## config.mk

```make
export PLATFORM = asap7
export DESIGN_NAME = psum_out_stage
export DESIGN_NICKNAME = d
export VERILOG_FILES = /design/src/rtl/psum_out_pkg.sv /design/src/rtl/psum_out_fifo.sv /design/src/rtl/psum_out_stage.sv
export SDC_FILE = /design/constraint.sdc
export NUM_CORES = 1
export LEC_CHECK = 0
export BUFFER_PORTS_ARGS = -buffer_cell BUFx3_ASAP7_75t_R
export CAP_MARGIN = 20
export CORE_MARGIN = 1.5
export CORE_UTILIZATION = 35
export CORNER = TC
export CTS_CLUSTER_SIZE = 25
export DETAILED_ROUTE_END_ITERATION = 8
export PLACE_DENSITY_LB_ADDON = 0.15
export SYNTH_ARGS = -nofsm -noshare
export SYNTH_HDL_FRONTEND = slang
export SYNTH_SLANG_ARGS = --single-unit
```

## constraint.sdc

```tcl
# times in ps, capacitances in fF
create_clock -name clk -period 417 [get_ports clk]
set_clock_uncertainty 20 [all_clocks]
set_input_delay 41.7 -clock clk [delete_from_list [all_inputs] [get_ports clk]]
set_output_delay 41.7 -clock clk [all_outputs]
set_load 10 [all_outputs]
```

## src/rtl/psum_out_pkg.sv

```systemverilog
// Shared widths, partial-sum format encoding and saturation helper for psum_out_stage.
package psum_out_pkg;

    localparam int unsigned PSUM_BW = 16;
    localparam int unsigned OUT_BW  = 8;

    // Value of the format input
    localparam logic FMT_TWOS    = 1'b0;
    localparam logic FMT_SIGNMAG = 1'b1;

    // Working width of the saturate helper; must exceed psum_bw + 2
    localparam int unsigned SAT_W = 32;

    // Clamp a signed value into the range of a w-bit two's-complement number
    function automatic logic signed [SAT_W-1:0] saturate(
        input logic signed [SAT_W-1:0] v,
        input int unsigned             w
    );
        logic signed [SAT_W-1:0] hi;
        logic signed [SAT_W-1:0] lo;
        hi = $signed((SAT_W'(1) << (w - 1)) - SAT_W'(1));
        lo = ~hi;
        if (v > hi) begin
            return hi;
        end else if (v < lo) begin
            return lo;
        end
        return v;
    endfunction

endpackage

```

## src/rtl/psum_out_fifo.sv

```systemverilog
// Synchronous FIFO with occupancy count, registered full/empty flags and synchronous flush.
// rdata is the head entry, forced to zero while empty.
module psum_out_fifo
    import psum_out_pkg::*;
#(
    parameter int unsigned W     = OUT_BW,
    parameter int unsigned DEPTH = 4
) (
    input  logic                     clk,
    input  logic                     reset,
    input  logic                     clr,
    input  logic                     push,
    input  logic [W-1:0]             wdata,
    input  logic                     pop,
    output logic [W-1:0]             rdata,
    output logic [$clog2(DEPTH):0]   count,
    output logic                     full,
    output logic                     empty,
    output logic                     drop_c
);

    localparam int unsigned AW = $clog2(DEPTH);
    localparam int unsigned CW = AW + 1;

    logic [W-1:0]  mem [DEPTH];
    logic [AW-1:0] wptr;
    logic [AW-1:0] rptr;
    logic          do_push_c;
    logic          do_pop_c;
    logic [CW-1:0] count_nxt_c;

    // Qualify push/pop against flags and compute next occupancy; clr wins
    always_comb begin
        do_pop_c    = pop && !empty && !clr;
        do_push_c   = push && (!full || do_pop_c) && !clr;
        drop_c      = push && full && !do_pop_c && !clr;
        count_nxt_c = count;
        case ({do_push_c, do_pop_c})
            2'b10:   count_nxt_c = count + CW'(1);
            2'b01:   count_nxt_c = count - CW'(1);
            default: count_nxt_c = count;
        endcase
        if (clr) begin
            count_nxt_c = '0;
        end
    end

    // Pointers, occupancy and flags
    always_ff @(posedge clk or posedge reset) begin
        if (reset) begin
            wptr  <= '0;
            rptr  <= '0;
            count <= '0;
            full  <= 1'b0;
            empty <= 1'b1;
        end else begin
            if (clr) begin
                wptr <= '0;
                rptr <= '0;
            end else begin
                if (do_push_c) wptr <= wptr + AW'(1);
                if (do_pop_c)  rptr <= rptr + AW'(1);
            end
            count <= count_nxt_c;
            full  <= (count_nxt_c == CW'(DEPTH));
            empty <= (count_nxt_c == '0);
        end
    end

    // Storage array; contents are meaningless until written
    always_ff @(posedge clk) begin
        if (do_push_c) begin
            mem[wptr] <= wdata;
        end
    end

    assign rdata = empty ? '0 : mem[rptr];

endmodule

```

## src/rtl/psum_out_stage.sv

```systemverilog
// MAC partial-sum output stage: capture, format normalisation, ReLU, shift,
// saturation and a small valid/ready FIFO toward the output SRAM writer.
// Optional macro PSUM_OUT_ROUND_EN: round half up before the right shift.
module psum_out_stage
    import psum_out_pkg::*;
#(
    parameter int unsigned psum_bw = PSUM_BW,
    parameter int unsigned out_bw  = OUT_BW,
    parameter int unsigned SHIFT   = 0,
    parameter int unsigned DEPTH   = 4
) (
    input  logic                    clk,
    input  logic                    reset,
    input  logic                    clr,
    input  logic [psum_bw-1:0]      psum_in,
    input  logic                    psum_vld,
    input  logic                    format,
    input  logic                    relu_en,
    output logic [out_bw-1:0]       o_data,
    output logic                    o_valid,
    input  logic                    o_ready,
    output logic                    full,
    output logic [$clog2(DEPTH):0]  count,
    output logic                    overflow
);

    // Conversion width holds +/-(2^(psum_bw-1)) without wrap; extra bit for rounding
    localparam int unsigned VW = psum_bw + 1;
    localparam int unsigned XW = psum_bw + 2;

`ifdef PSUM_OUT_ROUND_EN
    localparam logic [XW-1:0] RND = XW'((SHIFT == 0) ? 0 : (1 << (SHIFT - 1)));
`endif

    logic signed [VW-1:0] conv_c;
    logic signed [VW-1:0] mag_c;
    logic                 s1_vld;
    logic signed [VW-1:0] s1_val;
    logic                 s1_relu;
    logic signed [VW-1:0] relu_c;
    logic signed [XW-1:0] pre_c;
    logic signed [XW-1:0] shr_c;
    logic [out_bw-1:0]    res_c;
    logic                 fifo_empty;
    logic                 fifo_drop_c;

    // Normalise two's-complement or sign-magnitude input to a signed value
    always_comb begin
        mag_c  = $signed({2'b00, psum_in[psum_bw-2:0]});
        conv_c = VW'($signed(psum_in));
        if (format == FMT_SIGNMAG) begin
            conv_c = psum_in[psum_bw-1] ? -mag_c : mag_c;
        end
    end

    // Stage 1: capture the converted partial sum and its ReLU control
    always_ff @(posedge clk or posedge reset) begin
        if (reset) begin
            s1_vld  <= 1'b0;
            s1_val  <= '0;
            s1_relu <= 1'b0;
        end else if (clr) begin
            s1_vld  <= 1'b0;
        end else begin
            s1_vld <= psum_vld;
            if (psum_vld) begin
                s1_val  <= conv_c;
                s1_relu <= relu_en;
            end
        end
    end

    // ReLU, optional rounding, floor shift and saturation of the stage-1 value
    always_comb begin
        relu_c = (s1_relu && s1_val[VW-1]) ? '0 : s1_val;
        pre_c  = XW'(relu_c);
`ifdef PSUM_OUT_ROUND_EN
        pre_c  = pre_c + $signed(RND);
`endif
        shr_c  = pre_c >>> SHIFT;
        res_c  = out_bw'(saturate(SAT_W'(shr_c), out_bw));
    end

    // Stage 2: result FIFO toward the SRAM writer
    psum_out_fifo #(
        .W     (out_bw),
        .DEPTH (DEPTH)
    ) u_fifo (
        .clk    (clk),
        .reset  (reset),
        .clr    (clr),
        .push   (s1_vld),
        .wdata  (res_c),
        .pop    (o_ready),
        .rdata  (o_data),
        .count  (count),
        .full   (full),
        .empty  (fifo_empty),
        .drop_c (fifo_drop_c)
    );

    assign o_valid = !fifo_empty;

    // Sticky flag for a result dropped on a full FIFO
    always_ff @(posedge clk or posedge reset) begin
        if (reset) begin
            overflow <= 1'b0;
        end else if (clr) begin
            overflow <= 1'b0;
        end else if (fifo_drop_c) begin
            overflow <= 1'b1;
        end
    end

endmodule

```

==> run_results.csv, run 1 <==
group,metric,value,unit
synth,synthXorXnorAreaFrac,0.0540,
floorplanning,rows,42,
synth,synth-simple-area-share,0.169,
synth,netlist_area,47.5,um^2
clock_tree,worstSkewPairLatency,61,ps
sta,fin_ws,51.9,ps
clock_tree,ctsLongestPathBuffers,2,
floorplanning,dieHeight,14.7,um
clock_tree,cts_tree,"built",
sta,setup_viol_count_final,0,
synth,synth_seq_cells,60,
drt,routed-wl-m3,378,um
cells_and_area,area.growth.synth_to_final,16.4,%
clock_tree,path_clk_slew,20,ps
drt,drt-initial-drc-count,55,
synth,ys_seq_area_frac,0.420,
placed_design,io_buffers,36,
worst_setup_path,critPathLaunchType,"flip-flop",
synth,avgSynthCellArea,0.148,um^2
cells_and_area,fin_area,55.4,um^2
cells_and_area,nNetsFinal,414,
placed_design,place_inst,451,
cells_and_area,final_cells,479,
floorplanning,initial_core_util,0.361,
run_status,status,"finished clean",
cells_and_area,n_fill_cell,678,
global_routing,grt_util_all_layers,0.0514,
power_and_ir_drop,powerDensity,10700,nW/um^2
synth,synth-compound-area-share,0.285,
sta,rsz0062_at_grt,"no",
worst_setup_path,worstPathMaxFanout,11,
drt,via_per_inst,6.38,
synth,synth_adder_area_share,0.00429,
placed_design,routabilityCongestion,0.499,
synth,yosysTopAreaCellShare,0.223,
drt,drc_errors,0,
global_routing,grt_pass1_vias,2850,
clock_tree,clock-root-buffer,"BUFx4",
placed_design,dp_hpwl,630,um
synth,synth_cell_type_count,33,
power_and_ir_drop,power.leakage,0.0417,uW
placed_design,place_ws,94.6,ps
synth,yosysWarnings,1,
synth,syn-instance-count,322,
sta,finalHoldViolations,0,
sta,fin_crit_sh,0.876,
synth,synth_comb_area_leader,"compound AO/OA/AOI/OAI gates",
worst_setup_path,endpoint_kind,"primary output",
clock_tree,cts_made_buffers,9,
sta,max_freq,2740,MHz
drt,vias,3055,
cells_and_area,drive_gt1_frac,0.413,
drt,wl_per_cell,1.75,um
clock_tree,post_cts_resized,0,
sta,worst_pin_slew,113,ps
power_and_ir_drop,ir_drop,2.65,mV
worst_setup_path,required,355,ps
sta,slew_violations,0,
sta,fin_setup_tns,0,ps
floorplanning,die_w,14.7,um
hold_path,hp-class,"input pin to flip-flop",
synth,synth_most_common_cell,"NAND2x1",
drt,wl,840,um
sta,max_slew_margin,0.646,
synth,synthArstFlopShare,0.467,
global_routing,grt_pass1_wl,1410,um
power_and_ir_drop,p_total,591,uW
clock_tree,cts_num_sinks,60,
drt,antenna_left,0,
floorplanning,ios,37,
synth,synthFlopType,"DFFHQNx1",
drt,drt_pass1_iterations,2,
worst_setup_path,arrival,303,ps
synth,yosys-top-cells-count,"NAND2x1 (37), DFFHQNx1 (32), OA21x2 (32)",
drt,drt-m2-wl,387,um
synth,synth_top_cell_by_area,"DFFASRHQNx1",
sta,post-route-min-period,365,ps
clock_tree,htreeDepth,3,
global_routing,grt.overflow.total,0,
worst_setup_path,worstSetupPathType,"flip-flop to primary output",
flow_run,maxCapViolCount,0,
cells_and_area,diodes,0,
floorplanning,core,132,um^2
global_routing,grt_start_max_net_pins,34,
synth,synth_area_leaders,"DFFASRHQNx1 (22%), DFFHQNx1 (20%), AOI22x1 (8.6%)",
floorplanning,die_area,215,um^2
drt,m4WireLength,47,um
placed_design,placed_area,52.9,um^2
## power by group
group	total (uW)	switching, uW	internal [uW]
sequential	227	25.9	201
clock	122	63.0	58.9
combinational	242	134	107
total	591	223	368
## sequential cells by signal (all words and copies together) (netlist names)
signal,count
overflow,1
s1_val,16
u_fifo.full,1
u_fifo.rptr,2
u_fifo.count,3
u_fifo.mem,32
u_fifo.empty,1
s1_vld,1
s1_relu,1
u_fifo.wptr,2
## cell type report
type / instances / area (um^2) / area share
multi-input cells: 207 / 24.3 / 0.440
flip-flops and latches: 60 / 19.9 / 0.360
repair buffers: 52 / 4.37 / 0.0790
well taps: 84 / 2.45 / 0.0442
inverters: 32 / 1.43 / 0.0258
clock buffers: 13 / 1.39 / 0.0250
tie cells: 28 / 1.22 / 0.0221
clock inverters: 3 / 0.219 / 0.00395
## per-layer routing
metal,track usage,vias to the layer above,part of all wire
M2,0.123,1685,0.46
M1,-,1242,-
M7,0,-,0
M4,0.0139,24,0.056
M5,0.0236,0,0.032
M3,0.0928,104,0.45
M6,0,0,0
## final timing paths
check	slack [ps]	start	end	depth (start not counted)
worst max register to register	89	s1_vld$_DFF_PP0_	u_fifo.full$_DFF_PP0_	7
worst min-delay path	4	psum_in[14]	s1_val[14]$_DFFE_PP0P_	4
min in group asynchronous	15	reset	u_fifo.count[0]$_DFF_PP0_	4
max in group asynchronous	279	reset	s1_val[3]$_DFFE_PP0P_	5
worst max-delay path	52	u_fifo.rptr[0]$_DFFE_PP0P_	o_data[3]	4
worst min register to register	32	u_fifo.mem[3][3]$_DFFE_PP_	u_fifo.mem[3][3]$_DFFE_PP_	1
## placed cells by master (no fill, tap or decap), types with 5 or more instances in the layout
| master | synthesis | routed |
|---|---|---|
| DFFHQNx1 | 32 | 32 |
| XOR2x2 | 9 | 9 |
| OA21x2 | 32 | 32 |
| OA31x2 | 7 | 7 |
| TIEHIx1 | 1 | 28 |
| XNOR2x2 | 7 | 7 |
| BUFx4 | 0 | 9 |
| AND3x1 | 9 | 9 |
| AOI21x1 | 7 | 7 |
| OR5x1 | 6 | 6 |
| AO21x1 | 7 | 7 |
| INVx1 | 30 | 30 |
| AND4x1 | 5 | 5 |
| OA211x2 | 17 | 17 |
| BUFx2 | 13 | 12 |
| BUFx3 | 8 | 40 |
| DFFASRHQNx1 | 28 | 28 |
| AND2x2 | 9 | 9 |
| AOI22x1 | 28 | 28 |
| NAND2x1 | 37 | 37 |
## metrics by stage
stage                     hold WS (ps)   util
after floorplan                   31.0      -
after global placement            32.1  0.402
after detailed placement          32.5  0.402
after CTS                         2.41  0.420
after global routing              2.09  0.420
final                             4.37  0.420
## timing repair
item,CTS,global route
endpoints found under the hold margin,18,0
hold buffers,12,0
setup buffers,0,0
## cells by family after synthesis
family,count (synthesis)
xor+xnor,16
fa+ha+maj,1
flops,60
compound gates,107
simple gates,83
buf+inv,54
other cells,1
## worst max-delay path, stage by stage (launching register included)
cell	delay, ps
DFFASRHQNx1	91
INVx1	43
OA211x2	54
OA21x2	24
BUFx3	28
Power figures use the tool's default switching activity.
==> inputs of run 2 (changes only) <==
--- a/config.mk
+++ b/config.mk
@@ -10,6 +10,7 @@
 export CORE_MARGIN = 1.5
 export CORE_UTILIZATION = 35
 export CORNER = TC
+export CTS_BUF_LIST = BUFx4_ASAP7_75t_R BUFx8_ASAP7_75t_R
 export CTS_CLUSTER_SIZE = 25
 export DETAILED_ROUTE_END_ITERATION = 8
 export PLACE_DENSITY_LB_ADDON = 0.15
==> run_results.csv, run 2 (synthesized netlist as in run 1, its figures left out) <==
group,metric,value,unit
floorplanning,core,132,um^2
cells_and_area,largest_register,"u_fifo.mem",
global_routing,grt_pass1_vias,2853,
worst_setup_path,worstSetupPathType,"flip-flop to primary output",
placed_design,io_buffers,36,
drt,drt-initial-drc-count,52,
sta,worst_pin_slew,113,ps
power_and_ir_drop,powerDensity,10800,nW/um^2
floorplanning,dieHeight,14.7,um
cells_and_area,layout_common_cells,"BUFx3 (40), NAND2x1 (37), OA21x2 (32), DFFHQNx1 (32), INVx1 (30)",
cells_and_area,largest_reg_flops,32,
power_and_ir_drop,ir_drop,2.72,mV
sta,whs,4.98,ps
floorplanning,die_area,215,um^2
floorplanning,initial_core_util,0.361,
cells_and_area,multiInputGateArea,24.3,um^2
sta,post-route-min-period,365,ps
sta,slew_violations,0,
worst_setup_path,crit_chain,"INVx1, OA211x2, OA21x2, BUFx3",
power_and_ir_drop,combPwrFrac,0.405,
worst_setup_path,arrival,303,ps
sta,max_slew_margin,0.647,
worst_setup_path,reg2regPathDepth,7,
drt,drt_pass1_iterations,2,
drt,wl,839,um
clock_tree,worstSkewPairLatency,61,ps
hold_path,min_path_cells,4,
sta,finalHoldViolations,0,
power_and_ir_drop,power_frac_seq,0.381,
floorplanning,ios,37,
power_and_ir_drop,power.leakage,0.0419,uW
sta,rsz0062_at_grt,"no",
placed_design,dp_hpwl,630,um
drt,wl_per_cell,1.75,um
cells_and_area,final_core_util,0.421,
hold_path,hp-class,"input pin to flip-flop",
global_routing,grt_util_all_layers,0.0511,
power_and_ir_drop,swShare,0.373,
cells_and_area,nNetsFinal,414,
floorplanning,rows,42,
drt,vias,3055,
worst_setup_path,critPathMaxStageDelay,91,ps
power_and_ir_drop,switchingPower,222,uW
clock_tree,cts_tree,"built",
worst_setup_path,endpoint_kind,"primary output",
drt,drc_errors,0,
floorplanning,die_w,14.7,um
drt,via_per_inst,6.38,
worst_setup_path,worstPathMaxFanout,11,
cells_and_area,mostFrequentLayoutCell,"BUFx3",
clock_tree,htreeDepth,3,
cells_and_area,n_fill_cell,674,
clock_tree,cts_num_sinks,60,
flow_run,maxCapViolCount,0,
power_and_ir_drop,p_int,375,uW
worst_setup_path,critPathLaunchType,"flip-flop",
cells_and_area,seq_area,19.9,um^2
cells_and_area,drive_gt1_frac,0.413,
global_routing,grt_pass1_wl,1400,um
placed_design,routabilityCongestion,0.499,
sta,fin_crit_sh,0.875,
clock_tree,cts_made_buffers,9,
cells_and_area,area.growth.synth_to_final,16.7,%
power_and_ir_drop,p_total,597,uW
cells_and_area,top_regs,"u_fifo.mem (32), s1_val (16), u_fifo.count (3)",
cells_and_area,diodes,0,
sta,setup_viol_count_final,0,
drt,antenna_left,0,
global_routing,grt.overflow.total,0,
sta,fin_setup_tns,0,ps
worst_setup_path,required,355,ps
run_status,status,"finished clean",
clock_tree,ctsLongestPathBuffers,2,
sta,max_freq,2740,MHz
clock_tree,clock-root-buffer,"BUFx4",
clock_tree,path_clk_slew,20,ps
global_routing,grt_start_max_net_pins,34,
power_and_ir_drop,power_frac_clock,0.215,
worst_setup_path,crit_slowest_cell,"DFFASRHQNx1",
-- run 2: cell types whose count changed in the layout (fill, tap and decap cells not counted) --
cell and change:
BUFx8 +3, INVx2 +1, BUFx4f -4
-- run 2: path summary, 6_finish.rpt --
check / endpoint / slack, ps / start
setup / recovery: o_data[3] / 52 / u_fifo.rptr[0]$_DFFE_PP0P_
hold / removal: s1_val[14]$_DFFE_PP0P_ / 5 / psum_in[14]
setup reg to reg: u_fifo.full$_DFF_PP0_ / 90 / s1_vld$_DFF_PP0_
hold reg to reg: u_fifo.mem[2][1]$_DFFE_PP_ / 32 / u_fifo.mem[2][1]$_DFFE_PP_
max in group asynchronous: s1_val[3]$_DFFE_PP0P_ / 279 / reset
min in group asynchronous: u_fifo.count[0]$_DFF_PP0_ / 15 / reset
-- run 2: critical path, delay by kind of cell, from the launching register on --
kind | cells | cell delay [ps]
AO/OA/AOI/OAI | 2 | 78
flip-flops | 1 | 91
buffers and inverters | 2 | 71
-- run 2: cell type report --
cell class,instances,share of cell area
inverters,32,0.0258
flip-flops and latches,60,0.360
clock inverters,4,0.00499
clock buffers,12,0.0260
well taps,84,0.0442
multi-input cells,207,0.439
repair buffers,52,0.0788
tie cells,28,0.0221
-- run 2: layer usage --
| layer | vias to the layer above | routed length [um] | track usage |
|---|---|---|---|
| M7 | - | 0 | 0 |
| M2 | 1688 | 385 | 0.122 |
| M1 | 1242 | - | - |
| M4 | 22 | 46 | 0.0139 |
| M5 | 0 | 25 | 0.0225 |
| M6 | 0 | 0 | 0 |
| M3 | 103 | 381 | 0.0929 |
-- run 2: what timing repair did --
action | CTS | global route
setup buffers | 0 | 0
gates resized for setup | 0 | 0
endpoints found under the hold margin | 18 | 0
hold buffers | 12 | 0
-- run 2: stage by stage --
stage | instances | setup WS [ps] | instance area (um^2)
floorplan | 349 | 57.2 | 48.7
global placement | 451 | 97.7 | 52.9
detailed placement | 451 | 94.6 | 52.9
CTS | 479 | 44.7 | 55.5
global route | 479 | 30.4 | 55.5
finish | 479 | 52.0 | 55.5
-- run 2: power by group through the flow --
stage | clock network, uW | registers [uW] | logic (uW)
floorplan | 0 | 236 | 195
global placement | 0 | 233 | 240
detailed placement | 0 | 233 | 242
CTS | 131 | 228 | 244
global route | 137 | 230 | 253
finish | 128 | 227 | 242
==> inputs of run 3 (changes only) <==
--- a/config.mk
+++ b/config.mk
@@ -7,7 +7,6 @@
 export LEC_CHECK = 0
 export BUFFER_PORTS_ARGS = -buffer_cell BUFx3_ASAP7_75t_R
 export CAP_MARGIN = 20
-export CORE_MARGIN = 1.5
 export CORE_UTILIZATION = 35
 export CORNER = TC
 export CTS_BUF_LIST = BUFx4_ASAP7_75t_R BUFx8_ASAP7_75t_R
==> constraint.sdc (replaced) <==
# times in ps, capacitances in fF
create_clock -name clk -period 410 [get_ports clk]
set_clock_uncertainty 20 [all_clocks]
set_input_delay 41 -clock clk [delete_from_list [all_inputs] [get_ports clk]]
set_output_delay 41 -clock clk [all_outputs]
set_load 10 [all_outputs]
==> run_results.csv, run 3 (synthesized netlist as in run 1, its figures left out) <==
group,metric,value,unit
cells_and_area,final_core_util,0.421,
clock_tree,cts_setup_buffers,0,
floorplanning,core,132,um^2
drt,routed-wl-m3,375,um
floorplanning,rows,42,
worst_setup_path,regToRegSetupSlack,78,ps
worst_setup_path,path_delay_family,"flip-flops",
drt,wl_per_cell,1.69,um
drt,via_per_inst,6.35,
drt,vias,3035,
power_and_ir_drop,ir_drop,2.56,mV
floorplanning,dieHeight,13.7,um
placed_design,io_buffers,36,
sta,setup_viol_count_final,0,
worst_setup_path,required,349,ps
global_routing,grt_util_all_layers,0.0574,
placed_design,place_inst,451,
placed_design,dp_hpwl,603,um
drt,antenna_left,0,
clock_tree,clock-root-buffer,"BUFx4",
cells_and_area,nNetsFinal,414,
sta,slew_violations,0,
sta,rsz0062_at_grt,"no",
sta,finalHoldViolations,0,
sta,worst_pin_slew,114,ps
hold_path,min_path_cells,4,
hold_path,hp-start,"psum_in[14]",
drt,drt-m2-wl,363,um
sta,fin_crit_sh,0.898,
global_routing,grt.overflow.total,0,
sta,max_freq,2720,MHz
clock_tree,path_clk_slew,19,ps
clock_tree,worstSkewPairLatency,61,ps
sta,post-route-min-period,368,ps
floorplanning,ios,37,
cells_and_area,top_regs,"u_fifo.mem (32), s1_val (16), u_fifo.count (3)",
cells_and_area,mostFrequentLayoutCell,"BUFx3",
cells_and_area,final_cells,478,
worst_setup_path,worstSetupPathType,"flip-flop to primary output",
hold_path,hold_path_end,"s1_val[14]$_DFFE_PP0P_",
placed_design,place_ws,81.7,ps
floorplanning,initial_core_util,0.361,
global_routing,grt_pass1_vias,2850,
sta,max_slew_margin,0.644,
cells_and_area,diodes,0,
floorplanning,die_area,186,um^2
worst_setup_path,regToRegStartpoint,"u_fifo.empty$_DFF_PP1_",
worst_setup_path,critPathLaunchType,"flip-flop",
worst_setup_path,critPathMaxStageDelay,91,ps
power_and_ir_drop,powerDensity,10900,nW/um^2
worst_setup_path,worst-path-buf-inv,2,
clock_tree,cts_tree,"built",
clock_tree,ctsLongestPathBuffers,2,
global_routing,grt_start_max_net_pins,34,
clock_tree,htreeDepth,3,
cells_and_area,largest_reg_flops,32,
clock_tree,cts_made_buffers,9,
drt,drc_errors,0,
clock_tree,cts_num_sinks,60,
cells_and_area,drive_gt1_frac,0.411,
worst_setup_path,crit_chain,"INVx1, OA211x2, OA21x2, BUFx3",
hold_path,hp-class,"input pin to flip-flop",
run_status,status,"finished clean",
cells_and_area,n_fill_cell,650,
worst_setup_path,endpoint_kind,"primary output",
sta,fin_setup_tns,0,ps
cells_and_area,area.growth.synth_to_final,16.5,%
worst_setup_path,rr_endpoint,"u_fifo.full$_DFF_PP0_",
power_and_ir_drop,power.leakage,0.0418,uW
cells_and_area,layout_common_cells,"BUFx3 (40), NAND2x1 (37), OA21x2 (32), DFFHQNx1 (32), INVx1 (30)",
drt,wl,806,um
placed_design,routabilityCongestion,0.503,
drt,drt_pass1_iterations,4,
drt,drt-initial-drc-count,76,
cells_and_area,largest_register,"u_fifo.mem",
worst_setup_path,worstPathMaxFanout,11,
sta,fin_ws,41.7,ps
worst_setup_path,crit_slowest_cell,"DFFASRHQNx1",
floorplanning,die_w,13.7,um
drt,m4WireLength,44,um
worst_setup_path,reg2regPathDepth,6,
global_routing,grt_pass1_wl,1360,um
worst_setup_path,arrival,307,ps
flow_run,maxCapViolCount,0,
[run 3: changes by cell type in the layout (fill, tap and decap cells not counted)]
cell / before / now
BUFx4: 9 / 11
BUFx8: 3 / 2
INVx2: 3 / 2
INVx3: 3 / 2
[run 3: per-stage QoR]
step	hold slack [ps]	cell area [um^2]	power [uW]
2_1_floorplan	31.0	48.7	438
3_3_place_gp	32.4	52.9	481
3_5_place_dp	32.4	52.9	482
4_1_cts	3.17	55.4	607
5_1_grt	1.78	55.4	625
6_report	3.33	55.4	603
[run 3: power by group]
part / internal (uW) / total [uW] / switching, uW
sequential: 205 / 234 / 29.4
combinational: 109 / 242 / 133
clock: 65.9 / 126 / 59.9
[run 3: cell type report]
cell class	count	area, um^2	area share
clock buffers	13	1.47	0.0266
inverters	32	1.43	0.0258
clock inverters	2	0.146	0.00263
repair buffers	52	4.37	0.0790
well taps	84	2.45	0.0442
tie cells	28	1.22	0.0221
multi-input cells	207	24.3	0.439
flip-flops and latches	60	19.9	0.360
[run 3: worst max path at each step]
stage                               start               endpoint  cells after the start
3_5_place_dp       u_fifo.empty$_DFF_PP1_  u_fifo.full$_DFF_PP0_                      6
3_3_place_gp       u_fifo.empty$_DFF_PP1_  u_fifo.full$_DFF_PP0_                      6
6_report       u_fifo.rptr[0]$_DFFE_PP0P_              o_data[6]                      4
4_1_cts        u_fifo.rptr[0]$_DFFE_PP0P_              o_data[7]                      4
2_1_floorplan      u_fifo.empty$_DFF_PP1_  u_fifo.full$_DFF_PP0_                      6
5_1_grt        u_fifo.rptr[0]$_DFFE_PP0P_              o_data[7]                      4
[run 3: worst min-delay path: stages]
cell,delay [ps]
BUFx3,14
INVx1,12
AOI21x1,10
OA31x2,23
[run 3: layer usage]
layer  vias to the layer above  share of wire  GRT usage
M5                           0          0.027     0.0219
M2                        1685           0.45      0.137
M4                          20          0.055     0.0190
M1                        1241              -          -
M3                          89           0.47      0.104
M6                           0              0          0
M7                           -              0          0
[run 3: repair_timing]
item	CTS	global route
hold buffers	12	0
hold endpoints to repair	18	0
resized for setup	0	0
endpoints found under the setup margin	0	0
